$ cat src/rtl/arb_mux_nto1_if.sv
// Channel-side and output-side handshake bundle for arb_mux_nto1.
interface arb_mux_nto1_if #(
    parameter int unsigned WIDTH = 4,
    parameter int unsigned NCH   = 4,
    parameter int unsigned SW    = (NCH > 1) ? $clog2(NCH) : 1
);
    logic [NCH*WIDTH-1:0] in_data;
    logic [NCH-1:0]       in_valid;
    logic [NCH-1:0]       in_ready;
    logic [SW-1:0]        sel;
    logic [WIDTH-1:0]     out_data;
    logic [SW-1:0]        out_ch;
    logic                 out_valid;
    logic                 out_ready;

    // Producer/consumer side that drives the channels and the downstream ready.
    modport master (
        output in_data, in_valid, sel, out_ready,
        input  in_ready, out_data, out_ch, out_valid
    );

    // The mux itself.
    modport slave (
        input  in_data, in_valid, sel, out_ready,
        output in_ready, out_data, out_ch, out_valid
    );
endinterface

$ cat src/rtl/arb_mux_nto1.sv
// N-to-1 arbitrated mux with a single-entry registered output stage.
// Selection is external (MODE 0), round-robin (MODE 1) or fixed lowest-index priority (MODE 2).
module arb_mux_nto1 #(
    parameter int unsigned WIDTH = 4,
    parameter int unsigned NCH   = 4,
    parameter int unsigned MODE  = 0
) (
    input logic            clk,
    input logic            rst,
    arb_mux_nto1_if.slave  bus
);
    localparam int unsigned SW = $clog2(NCH);

    logic             free;
    logic             cand_valid;
    logic [SW-1:0]    cand;
    logic             fire;
    logic [NCH-1:0]   grant;
    logic [WIDTH-1:0] cand_word;
    int               idx;

    logic [SW-1:0]    rr_ptr_q, rr_ptr_d;
    logic [WIDTH-1:0] out_data_q;
    logic [SW-1:0]    out_ch_q;
    logic             out_valid_q;

    // Output stage can take a word when empty or when it is being drained this cycle.
    assign free = !out_valid_q || bus.out_ready;

    // Pick the candidate channel according to the selection policy.
    always_comb begin
        cand_valid = 1'b0;
        cand       = '0;
        idx        = 0;
        if (MODE == 0) begin
            // sel values >= NCH never match, so they produce no candidate.
            for (int k = 0; k < int'(NCH); k++) begin
                if (bus.sel == SW'(k) && bus.in_valid[k]) begin
                    cand_valid = 1'b1;
                    cand       = SW'(k);
                end
            end
        end else if (MODE == 1) begin
            // Walk offsets downwards so the valid channel nearest rr_ptr is assigned last.
            for (int off = int'(NCH) - 1; off >= 0; off--) begin
                idx = int'(rr_ptr_q) + off;
                if (idx >= int'(NCH)) idx = idx - int'(NCH);
                if (bus.in_valid[idx]) begin
                    cand_valid = 1'b1;
                    cand       = SW'(idx);
                end
            end
        end else begin
            for (int k = int'(NCH) - 1; k >= 0; k--) begin
                if (bus.in_valid[k]) begin
                    cand_valid = 1'b1;
                    cand       = SW'(k);
                end
            end
        end
    end

    // Candidate is only ever set for a valid channel, so a grant is a transfer.
    assign fire = free && cand_valid && !rst;

    // One-hot grant back to the channels.
    always_comb begin
        grant = '0;
        for (int k = 0; k < int'(NCH); k++) begin
            grant[k] = fire && (cand == SW'(k));
        end
    end

    assign cand_word = bus.in_data[cand*WIDTH +: WIDTH];

    // Round-robin pointer moves just past the channel that transferred.
    always_comb begin
        rr_ptr_d = rr_ptr_q;
        if (fire && MODE == 1) begin
            rr_ptr_d = (cand == SW'(NCH - 1)) ? '0 : cand + 1'b1;
        end
    end

    // Output register: load on transfer, drop valid on drain, hold on stall.
    always_ff @(posedge clk) begin
        if (rst) begin
            out_valid_q <= 1'b0;
            out_data_q  <= '0;
            out_ch_q    <= '0;
            rr_ptr_q    <= '0;
        end else begin
            if (fire) begin
                out_valid_q <= 1'b1;
                out_data_q  <= cand_word;
                out_ch_q    <= cand;
            end else if (bus.out_ready) begin
                out_valid_q <= 1'b0;
            end
            rr_ptr_q <= rr_ptr_d;
        end
    end

    assign bus.in_ready  = grant;
    assign bus.out_data  = out_data_q;
    assign bus.out_ch    = out_ch_q;
    assign bus.out_valid = out_valid_q;
endmodule

$ cat src/flat_wrapper.sv
// flat-port wrapper written by rule: the top's interface ports become plain ports
module arb_mux_nto1_flat 
#(
    parameter int unsigned WIDTH = 4,
    parameter int unsigned NCH   = 4,
    parameter int unsigned MODE  = 0
)
  (clk, rst, bus_in_data, bus_in_valid, bus_sel, bus_out_ready, bus_in_ready, bus_out_data, bus_out_ch, bus_out_valid);
  arb_mux_nto1_if #(.WIDTH(WIDTH), .NCH(NCH)) bus_i ();
  input logic clk;
  input logic rst;
  input wire logic [$bits(bus_i.in_data)-1:0] bus_in_data;
  input wire logic [$bits(bus_i.in_valid)-1:0] bus_in_valid;
  input wire logic [$bits(bus_i.sel)-1:0] bus_sel;
  input wire logic [$bits(bus_i.out_ready)-1:0] bus_out_ready;
  output wire logic [$bits(bus_i.in_ready)-1:0] bus_in_ready;
  output wire logic [$bits(bus_i.out_data)-1:0] bus_out_data;
  output wire logic [$bits(bus_i.out_ch)-1:0] bus_out_ch;
  output wire logic [$bits(bus_i.out_valid)-1:0] bus_out_valid;
  assign bus_i.in_data = bus_in_data;
  assign bus_i.in_valid = bus_in_valid;
  assign bus_i.sel = bus_sel;
  assign bus_i.out_ready = bus_out_ready;
  assign bus_in_ready = bus_i.in_ready;
  assign bus_out_data = bus_i.out_data;
  assign bus_out_ch = bus_i.out_ch;
  assign bus_out_valid = bus_i.out_valid;
  arb_mux_nto1 #(.WIDTH(WIDTH), .NCH(NCH), .MODE(MODE)) u_core (.clk(clk), .rst(rst), .bus(bus_i));
endmodule
$ cat config.mk
export PLATFORM = ihp-sg13g2
export DESIGN_NAME = arb_mux_nto1_flat
export DESIGN_NICKNAME = d
export VERILOG_FILES = /design/src/rtl/arb_mux_nto1_if.sv /design/src/rtl/arb_mux_nto1.sv /design/src/flat_wrapper.sv
export SDC_FILE = /design/constraint.sdc
export NUM_CORES = 1
export LEC_CHECK = 0
export ABC_CLOCK_PERIOD_IN_PS = 1600
export BUFFER_PORTS_ARGS = -buffer_cell sg13g2_buf_2
export CAP_MARGIN = 20
export CORE_AREA = 20 20 83 86
export DETAILED_ROUTE_END_ITERATION = 6
export DIE_AREA = 0 0 103 106
export PLACE_DENSITY = 0.62
export SYNTH_ARGS = -nofsm -noshare
export SYNTH_HDL_FRONTEND = slang
export SYNTH_SLANG_ARGS = --single-unit
$ cat constraint.sdc
create_clock -name clk -period 1.6 [get_ports clk]
set_input_delay 0.16 -clock clk [delete_from_list [all_inputs] [get_ports clk]]
set_output_delay 0.16 -clock clk [all_outputs]
set_load 0.03 [all_outputs]
==> flow_summary.json, run 1 <==
{
  "status": "completed",
  "utilization": 0.3899,
  "place_ws_ns": 0.3751,
  "worstSetupPathType": "in2out",
  "cp_max_fo": 6,
  "htree_levels": 1,
  "core_area_um2": 3774,
  "grt_pass1_wl_mm": 4.766,
  "cts_root_buf": "buf_2",
  "crit_arrival_ns": 0.97,
  "tap_cells": 0,
  "start_kind": "input port",
  "period_share": 0.7052,
  "clock_skew_ns": 0.00004242,
  "synth_ff_type": "dfrbpq_1",
  "power_uw": 469.8,
  "ys_warn_count": 1,
  "clk_latency_ns": 0.15,
  "end_kind": "output port",
  "p_seq_frac": 0.554,
  "hold_path.class": "in2reg",
  "cts_buffer_depth": 2,
  "start_util": 0.3005,
  "num_antenna_cells": 0,
  "path_clk_slew_ns": 0.05,
  "yosysSeqAreaShare": 0.3024,
  "yosys.cell_types.count": 21,
  "fin_ws_ns": 0.4717,
  "gp_congestion": 0.5744,
  "die_area_um2": 10920,
  "rows": 16,
  "wl_metal2_mm": 1.441,
  "power_density_nw_per_um2": 319.3,
  "grt_start_max_net_pins": 9,
  "die_w_um": 103,
  "finalNetCount": 147,
  "drt_iter0_markers": 53,
  "tightest_slew_ns": 0.2379,
  "area_growth_pct": 29.76,
  "hold_viol": 0,
  "synth_commonest_cells": "dfrbpq_1 (7), mux2_2 (7), nor2b_1 (7)",
  "postRouteAntennaNets": 0,
  "drv_fanout": 0,
  "cts_tree": "built",
  "p_int_uw": 358.6,
  "num_vias": 670,
  "synth.area.top_cells": "dfrbpq_1 (30%), mux2_2 (12%), a221oi_1 (6.4%), buf_8 (6.2%), nor2b_1 (5.6%)",
  "setup_tns_ns": 0,
  "total_leakage_power_nw": 147.6,
  "min_period_ns": 1.128,
  "synthCells": 77,
  "port_buffers": 35,
  "numCtsBuffers": 3,
  "yosysTopAreaCell": "dfrbpq_1",
  "switchingPower_uw": 111.1,
  "peakVddDrop_mv": 1.090,
  "viasPerCell": 5.537,
  "ios": 36,
  "grt_usage": 0.04113,
  "p_sw_frac": 0.2364,
  "drc": 0,
  "finalMaxSlewViolations": 0,
  "synth_area_per_cell_um2": 14.73,
  "antenna_found_initial": 0,
  "cts_sinks": 7,
  "crit_path_frequent_cell": "buf_2",
  "max_freq_mhz": 886.3,
  "grt_setup_unrepaired": "false",
  "wl_metal3_mm": 1.444,
  "synth_seq_cells": 7,
  "dr.pass1.iters": 4,
  "hpwl_mm": 2.564,
  "hold_slack_ns": 0.2561,
  "worstPathRequired_ns": 1.44,
  "metal4RoutedLength_um": 78,
  "slew-limit-headroom": 0.9051,
  "dieHeight_um": 106,
  "highest_layer": "Metal4",
  "wl_mm": 2.964,
  "finalSetupViolations": 0,
  "clockPowerShare": 0.169,
  "cts_setup_buffers": 0,
  "maxCapViolCount": 0,
  "mappedNetlistArea_um2": 1134,
  "hold_buffers": 0,
  "grt_pass1_vias": 737,
  "grt_overflow": 0,
  "comb_power_share": 0.278,
  "layout-drive-gt1-share": 0.3802,
  "slowest_delay_ns": 0.21,
  "cp_slowest_cell": "a21o_1",
  "cts.repair.resized": 0,
  "synth_top_area_frac": 0.3024,
  "crit_chain": "buf_2 -> mux2_2 -> nand2_2 -> a21o_1 -> a221oi_1 -> buf_2",
  "wl_per_cell_um": 24.50
}
## worst max-delay path, delay by kind of cell
family          cells  cell delay [ns]
simple gates        1             0.09
compound gates      2             0.32
buf+inv             2             0.23
mux                 1             0.16
## metrics by stage
stage | cell area (µm²) | instances
5_1_grt | 1471 | 121
4_1_cts | 1471 | 121
3_5_place_dp | 1439 | 117
2_1_floorplan | 1178 | 83
6_report | 1471 | 121
3_3_place_gp | 1439 | 117
## cells by family after synthesis
group,Yosys count,share of synthesized area
AND/OR/NAND/NOR,34,0.2880
AO/OA/AOI/OAI,18,0.1712
buffers and inverters,9,0.09280
multiplexers,8,0.1392
flip-flops,7,0.3024
other,1,0.006400
## cell usage in the layout, fill, tap and decap left out, types with 3 or more instances in the layout
cell type / netlist / routed
mux2_2: 7 / 7
dfrbpq_1: 7 / 7
o21ai_1: 6 / 6
nor2b_1: 7 / 7
nand3b_1: 4 / 4
nor2_1: 5 / 5
nand3_1: 5 / 5
a21oi_1: 6 / 6
tiehi: 1 / 7
buf_1: 1 / 3
a221oi_1: 5 / 5
inv_1: 5 / 6
buf_2: 0 / 38
nand2b_1: 6 / 6
## final timing paths
kind / start / endpoint / slack, ns / depth (start not counted)
setup / recovery: bus_sel[1] / bus_in_ready[0] / 0.47 / 6
hold reg to reg: u_core.bus.out_ch[0] / u_core.bus.out_ch[0] / 0.31 / 2
hold / removal: bus_sel[0] / u_core.bus.out_ch[0] / 0.26 / 3
setup reg to reg: u_core.bus.out_valid / u_core.bus.out_ch[1] / 0.68 / 5
## power by group through the flow
stage                     clock network, mW  registers, mW  logic, mW
after CTS                            0.0836          0.261      0.132
after global placement                    0          0.264      0.129
final                                0.0792          0.260      0.130
after global routing                 0.0936          0.261      0.144
after floorplan                           0          0.277     0.0758
after detailed placement                  0          0.264      0.131
## flip-flops by register name, summed over array words and instances (netlist names)
register / count
u_core.bus.out_data: 4
u_core.bus.out_ch: 2
u_core.bus.out_valid: 1
## cell type report
cell class | instances | area (µm²)
fillers | 264 | 2302
multi-input cells | 60 | 678.6
flip-flops and latches | 7 | 342.9
repair buffers | 38 | 339.3
tie cells | 7 | 50.80
clock buffers | 3 | 27.22
inverters | 5 | 27.22
clock inverters | 1 | 5.443
## routing by layer
metal,track usage,vias up
Metal1,-,358
Metal3,0.06353,18
Metal4,0,0
Metal5,0,-
Metal2,0.1076,294
(Power assumes the default switching activity.)
==> run 2: changes to the inputs <==
--- a/config.mk
+++ b/config.mk
@@ -5,13 +5,13 @@
 export SDC_FILE = /design/constraint.sdc
 export NUM_CORES = 1
 export LEC_CHECK = 0
-export ABC_CLOCK_PERIOD_IN_PS = 1600
+export ABC_CLOCK_PERIOD_IN_PS = 1000
 export BUFFER_PORTS_ARGS = -buffer_cell sg13g2_buf_2
 export CAP_MARGIN = 20
 export CORE_AREA = 20 20 83 86
 export DETAILED_ROUTE_END_ITERATION = 6
 export DIE_AREA = 0 0 103 106
-export PLACE_DENSITY = 0.62
+export PLACE_DENSITY = 0.64
 export SYNTH_ARGS = -nofsm -noshare
 export SYNTH_HDL_FRONTEND = slang
 export SYNTH_SLANG_ARGS = --single-unit
==> constraint.sdc (replaced) <==
create_clock -name clk -period 1 [get_ports clk]
set_input_delay 0.1 -clock clk [delete_from_list [all_inputs] [get_ports clk]]
set_output_delay 0.1 -clock clk [all_outputs]
set_load 0.03 [all_outputs]
==> run 2 against run 1 <==
Global-route usage shrank 0.096 points. Non-clock buffer count grew 7. Power grew 61%. Die area is the same. First-iteration DRC count shrank 23%. Largest cell class unchanged.
==> flow_summary.json, run 2 (same netlist as run 1, synthesis figures left out) <==
{
  "status": "completed",
  "grt_pass1_wl_mm": 4.658,
  "grt_setup_unrepaired": "false",
  "setup_tns_ns": 0,
  "worstPathRequired_ns": 0.90,
  "dieHeight_um": 106,
  "start_util": 0.3005,
  "wl_metal3_mm": 1.432,
  "num_vias": 663,
  "grt_pass1_vias": 732,
  "htree_levels": 1,
  "fin_ws_ns": 0.07381,
  "clock_skew_ns": 0.001287,
  "cts_root_buf": "buf_2",
  "wl_metal2_mm": 1.397,
  "power_density_nw_per_um2": 490.9,
  "place_ws_ns": 0.01966,
  "die_area_um2": 10920,
  "hold_slack_ns": 0.1922,
  "cp_max_fo": 3,
  "placed_cells": 122,
  "viasPerCell": 5.180,
  "maxCapViolCount": 0,
  "drv_fanout": 0,
  "ios": 36,
  "hold_buffers": 0,
  "fin_cells": 128,
  "finalNetCount": 154,
  "grt_overflow": 0,
  "min_period_ns": 0.9262,
  "hold_viol": 0,
  "numCtsBuffers": 3,
  "rr_startpoint": "u_core.bus.out_valid",
  "finalMaxSlewViolations": 0,
  "port_buffers": 35,
  "metal4RoutedLength_um": 44,
  "cts_buffer_depth": 2,
  "layout_common_cells": "buf_2 (38), buf_1 (9), nor2b_1 (7), mux2_2 (7), tiehi (7)",
  "finalSetupViolations": 0,
  "largest_reg_flops": 4,
  "cts_sinks": 7,
  "fill_cells": 262,
  "rows": 16,
  "end_kind": "output port",
  "slew-limit-headroom": 0.9010,
  "start_kind": "register",
  "gp_congestion": 0.5644,
  "grt_usage": 0.04017,
  "dr.pass1.iters": 4,
  "crit_arrival_ns": 0.83,
  "drt_iter0_markers": 41,
  "path_clk_slew_ns": 0.04,
  "worstSetupPathType": "reg2out",
  "cts_tree": "built",
  "final_common_cell": "buf_2",
  "hold_path.class": "in2reg",
  "num_antenna_cells": 0,
  "clk_latency_ns": 0.15,
  "core_area_um2": 3774,
  "hpwl_mm": 2.482,
  "min_from": "bus_out_ready",
  "die_w_um": 103,
  "postRouteAntennaNets": 0,
  "utilization": 0.4091,
  "max_freq_mhz": 1080,
  "peakVddDrop_mv": 0.8680,
  "critPathLaunch": "u_core.bus.out_valid",
  "layout-drive-gt1-share": 0.3828,
  "tap_cells": 0,
  "wl_per_cell_um": 22.45,
  "grt_start_max_net_pins": 8,
  "total_leakage_power_nw": 143.9,
  "area_growth_pct": 36.16,
  "tightest_slew_ns": 0.2481,
  "period_share": 0.9262,
  "drc": 0,
  "antenna_found_initial": 0,
  "wl_mm": 2.874
}
==> run 2: cell types whose count changed in the layout (fill, tap and decap cells not counted), sizes merged <==
| cell | delta |
|---|---|
| buf | +7 |
==> run 2: cell type report <==
class	count	area (µm²)	area share
clock buffers	3	27.22	0.01763
clock inverters	1	5.443	0.003525
repair buffers	45	406.4	0.2632
tie cells	7	50.80	0.03290
multi-input cells	60	682.2	0.4418
inverters	5	27.22	0.01763
flip-flops and latches	7	344.7	0.2233
==> run 2: power by group <==
part	internal (mW)	switching [mW]
clock	0.0620	0.0585
sequential	0.410	0.00776
combinational	0.112	0.107
total	0.585	0.173
==> run 2: worst paths after layout <==
| kind | depth (start not counted) | to | slack (ns) |
|---|---|---|---|
| max | 5 | bus_in_ready[0] | 0.07 |
| min | 3 | u_core.bus.out_valid | 0.19 |
| max reg2reg | 6 | u_core.bus.out_data[0] | 0.10 |
| min reg2reg | 2 | u_core.bus.out_ch[0] | 0.31 |
==> run 2: what timing repair did <==
item | CTS | global route
resized for setup | 0 | 2
endpoints found under the setup margin | 1 | 4
gates cloned | 0 | 0
endpoints found under the hold margin | 0 | 0
setup buffers | 1 | 1
==> run 2: layer usage <==
metal / track usage / vias to the layer above / part of all wire
Metal5: 0 / - / 0
Metal1: - / 373 / -
Metal2: 0.1011 / 282 / 0.49
Metal3: 0.06485 / 8 / 0.50
Metal4: 0 / 0 / 0.015
==> run 2: stage by stage <==
stage / total power, mW / area, µm²
2_1_floorplan: 0.5644 / 1178
3_3_place_gp: 0.6382 / 1491
3_5_place_dp: 0.6401 / 1491
4_1_cts: 0.7616 / 1531
5_1_grt: 0.8037 / 1544
6_report: 0.7580 / 1544
==> run 2: critical path: stages (launching register included) <==
cell and delay (ns):
dfrbpq_2 0.20, nand2b_1 0.06, nand2b_1 0.06, a21o_1 0.12, a221oi_1 0.09, buf_2 0.15
==> run 3: changes to the inputs <==
--- a/config.mk
+++ b/config.mk
@@ -6,12 +6,13 @@
 export NUM_CORES = 1
 export LEC_CHECK = 0
 export ABC_CLOCK_PERIOD_IN_PS = 1000
-export BUFFER_PORTS_ARGS = -buffer_cell sg13g2_buf_2
 export CAP_MARGIN = 20
 export CORE_AREA = 20 20 83 86
+export CTS_CLUSTER_SIZE = 6
 export DETAILED_ROUTE_END_ITERATION = 6
 export DIE_AREA = 0 0 103 106
-export PLACE_DENSITY = 0.64
+export DONT_BUFFER_PORTS = 1
+export PLACE_DENSITY = 0.53
 export SYNTH_ARGS = -nofsm -noshare
 export SYNTH_HDL_FRONTEND = slang
 export SYNTH_SLANG_ARGS = --single-unit
==> run 3 against run 2 <==
Via count down 17%. Clock skew up 0.0012 ns. Global-route usage down 0.30 points. Register-to-register slack worse by 0.06 ns. Wire length down 2.4%. Largest cell class unchanged.
==> flow_summary.json, run 3 (same netlist as run 1, synthesis figures left out) <==
{
  "path_clk_slew_ns": 0.05,
  "cts_sinks": 7,
  "rows": 16,
  "num_antenna_cells": 0,
  "finalNetCount": 116,
  "max_freq_mhz": 1041,
  "wl_metal3_mm": 1.439,
  "cts_buffer_depth": 2,
  "grt_pass1_vias": 610,
  "min_period_ns": 0.9610,
  "utilization": 0.3197,
  "slew-limit-headroom": 0.9058,
  "num_vias": 553,
  "layout_common_cells": "nor2b_1 (7), mux2_2 (7), tiehi (7)",
  "clock_skew_ns": 0.002489,
  "tap_cells": 0,
  "area_growth_pct": 6.400,
  "cts_tree": "built",
  "finalSetupViolations": 0,
  "period_share": 0.9610,
  "core_area_um2": 3774,
  "comb_power_share": 0.190,
  "dieHeight_um": 106,
  "largest_reg_flops": 4,
  "clk_latency_ns": 0.15,
  "ios": 36,
  "grt_pass1_wl_mm": 4.176,
  "maxCapViolCount": 0,
  "numCtsBuffers": 3,
  "wl_per_cell_um": 31.16,
  "end_kind": "register",
  "metal4RoutedLength_um": 0,
  "grt_start_max_net_pins": 13,
  "die_area_um2": 10920,
  "port_buffers": 0,
  "tightest_slew_ns": 0.2361,
  "peakVddDrop_mv": 0.7593,
  "total_leakage_power_nw": 164.0,
  "design_area_um2": 1207,
  "grt_usage": 0.03718,
  "layout-drive-gt1-share": 0.1556,
  "worstPathRequired_ns": 1.03,
  "p_sw_frac": 0.2203,
  "switchingPower_uw": 153.7,
  "worstSetupPathType": "reg2reg",
  "hold_slack_ns": 0.06250,
  "wl_mm": 2.804,
  "power_uw": 698.0,
  "gp_congestion": 0.5703,
  "drv_fanout": 0,
  "antenna_found_initial": 0,
  "cts_root_buf": "buf_2",
  "start_util": 0.3005,
  "htree_levels": 1,
  "postRouteAntennaNets": 0,
  "wl_metal2_mm": 1.365,
  "p_seq_frac": 0.631,
  "clockPowerShare": 0.179,
  "status": "completed",
  "finalMaxSlewViolations": 0,
  "dr.pass1.iters": 3,
  "p_int_uw": 544.1,
  "viasPerCell": 6.144,
  "placed_area_um2": 1130,
  "cp_max_fo": 5,
  "grt_overflow": 0,
  "die_w_um": 103,
  "drt_iter0_markers": 30,
  "grt_setup_unrepaired": "true",
  "hold_path.class": "in2reg",
  "start_kind": "register",
  "power_density_nw_per_um2": 578.5,
  "hold_viol": 0,
  "drc": 0,
  "crit_arrival_ns": 0.99
}
run 3: changes by cell type in the layout (fill, tap and decap cells not counted), sizes merged:
cell / before / now
buf: 48 / 8
dlygate4sd3: 0 / 2
run 3: worst paths after layout:
path | startpoint | endpoint | slack [ns] | depth (start not counted)
min | bus_sel[0] | u_core.bus.out_ch[0] | 0.06 | 2
max reg2reg | u_core.bus.out_valid | u_core.bus.out_ch[1] | 0.04 | 6
max | u_core.bus.out_valid | u_core.bus.out_ch[1] | 0.04 | 6
min reg2reg | u_core.bus.out_valid | u_core.bus.out_valid | 0.36 | 2
run 3: worst max-delay path, stage by stage, from the launching register on:
cell and delay, ns:
dfrbpq_2 0.20, nand2b_1 0.07, nand2b_1 0.07, a21o_2 0.14
buf_1 0.14, mux2_1 0.16, nor2b_1 0.08
run 3: final cells by class:
cell class | instances | area, µm²
Tie cell | 7 | 50.80
Inverter | 5 | 27.22
Fill cell | 261 | 2567
Timing Repair Buffer | 7 | 70.76
Multi-Input combinational cell | 60 | 680.4
Clock inverter | 1 | 5.443
Clock buffer | 3 | 27.22
Sequential cell | 7 | 344.7
run 3: timing repair:
action | CTS | global route
hold buffers | 2 | 0
endpoints found under the setup margin | 1 | 2
setup buffers | 1 | 0
cloned | 0 | 0
hold endpoints to repair | 1 | 0
resized for setup | 1 | 1
run 3: per-layer routing:
metal	global-route usage	part of all wire	up-vias
Metal3	0.06517	0.51	0
Metal2	0.08644	0.49	256
Metal5	0	0	-
Metal4	0	0	0
Metal1	-	-	297
run 3: per-stage QoR:
step | worst slack, ns | setup TNS, ns | std cells
after CTS | 0.02952 | 0 | 90
after detailed placement | 0.09840 | 0 | 83
final | 0.03900 | 0 | 90
after global routing | -0.04226 | -0.05234 | 90
after floorplan | 0.04465 | 0 | 83
after global placement | 0.1160 | 0 | 83
run 3: power by group through the flow:
| stage | combinational, mW | sequential, mW | clock [mW] |
|---|---|---|---|
| 2_1_floorplan | 0.121 | 0.443 | 0 |
| 3_3_place_gp | 0.124 | 0.445 | 0 |
| 3_5_place_dp | 0.125 | 0.446 | 0 |
| 4_1_cts | 0.133 | 0.441 | 0.127 |
| 5_1_grt | 0.146 | 0.443 | 0.136 |
| 6_report | 0.132 | 0.440 | 0.125 |
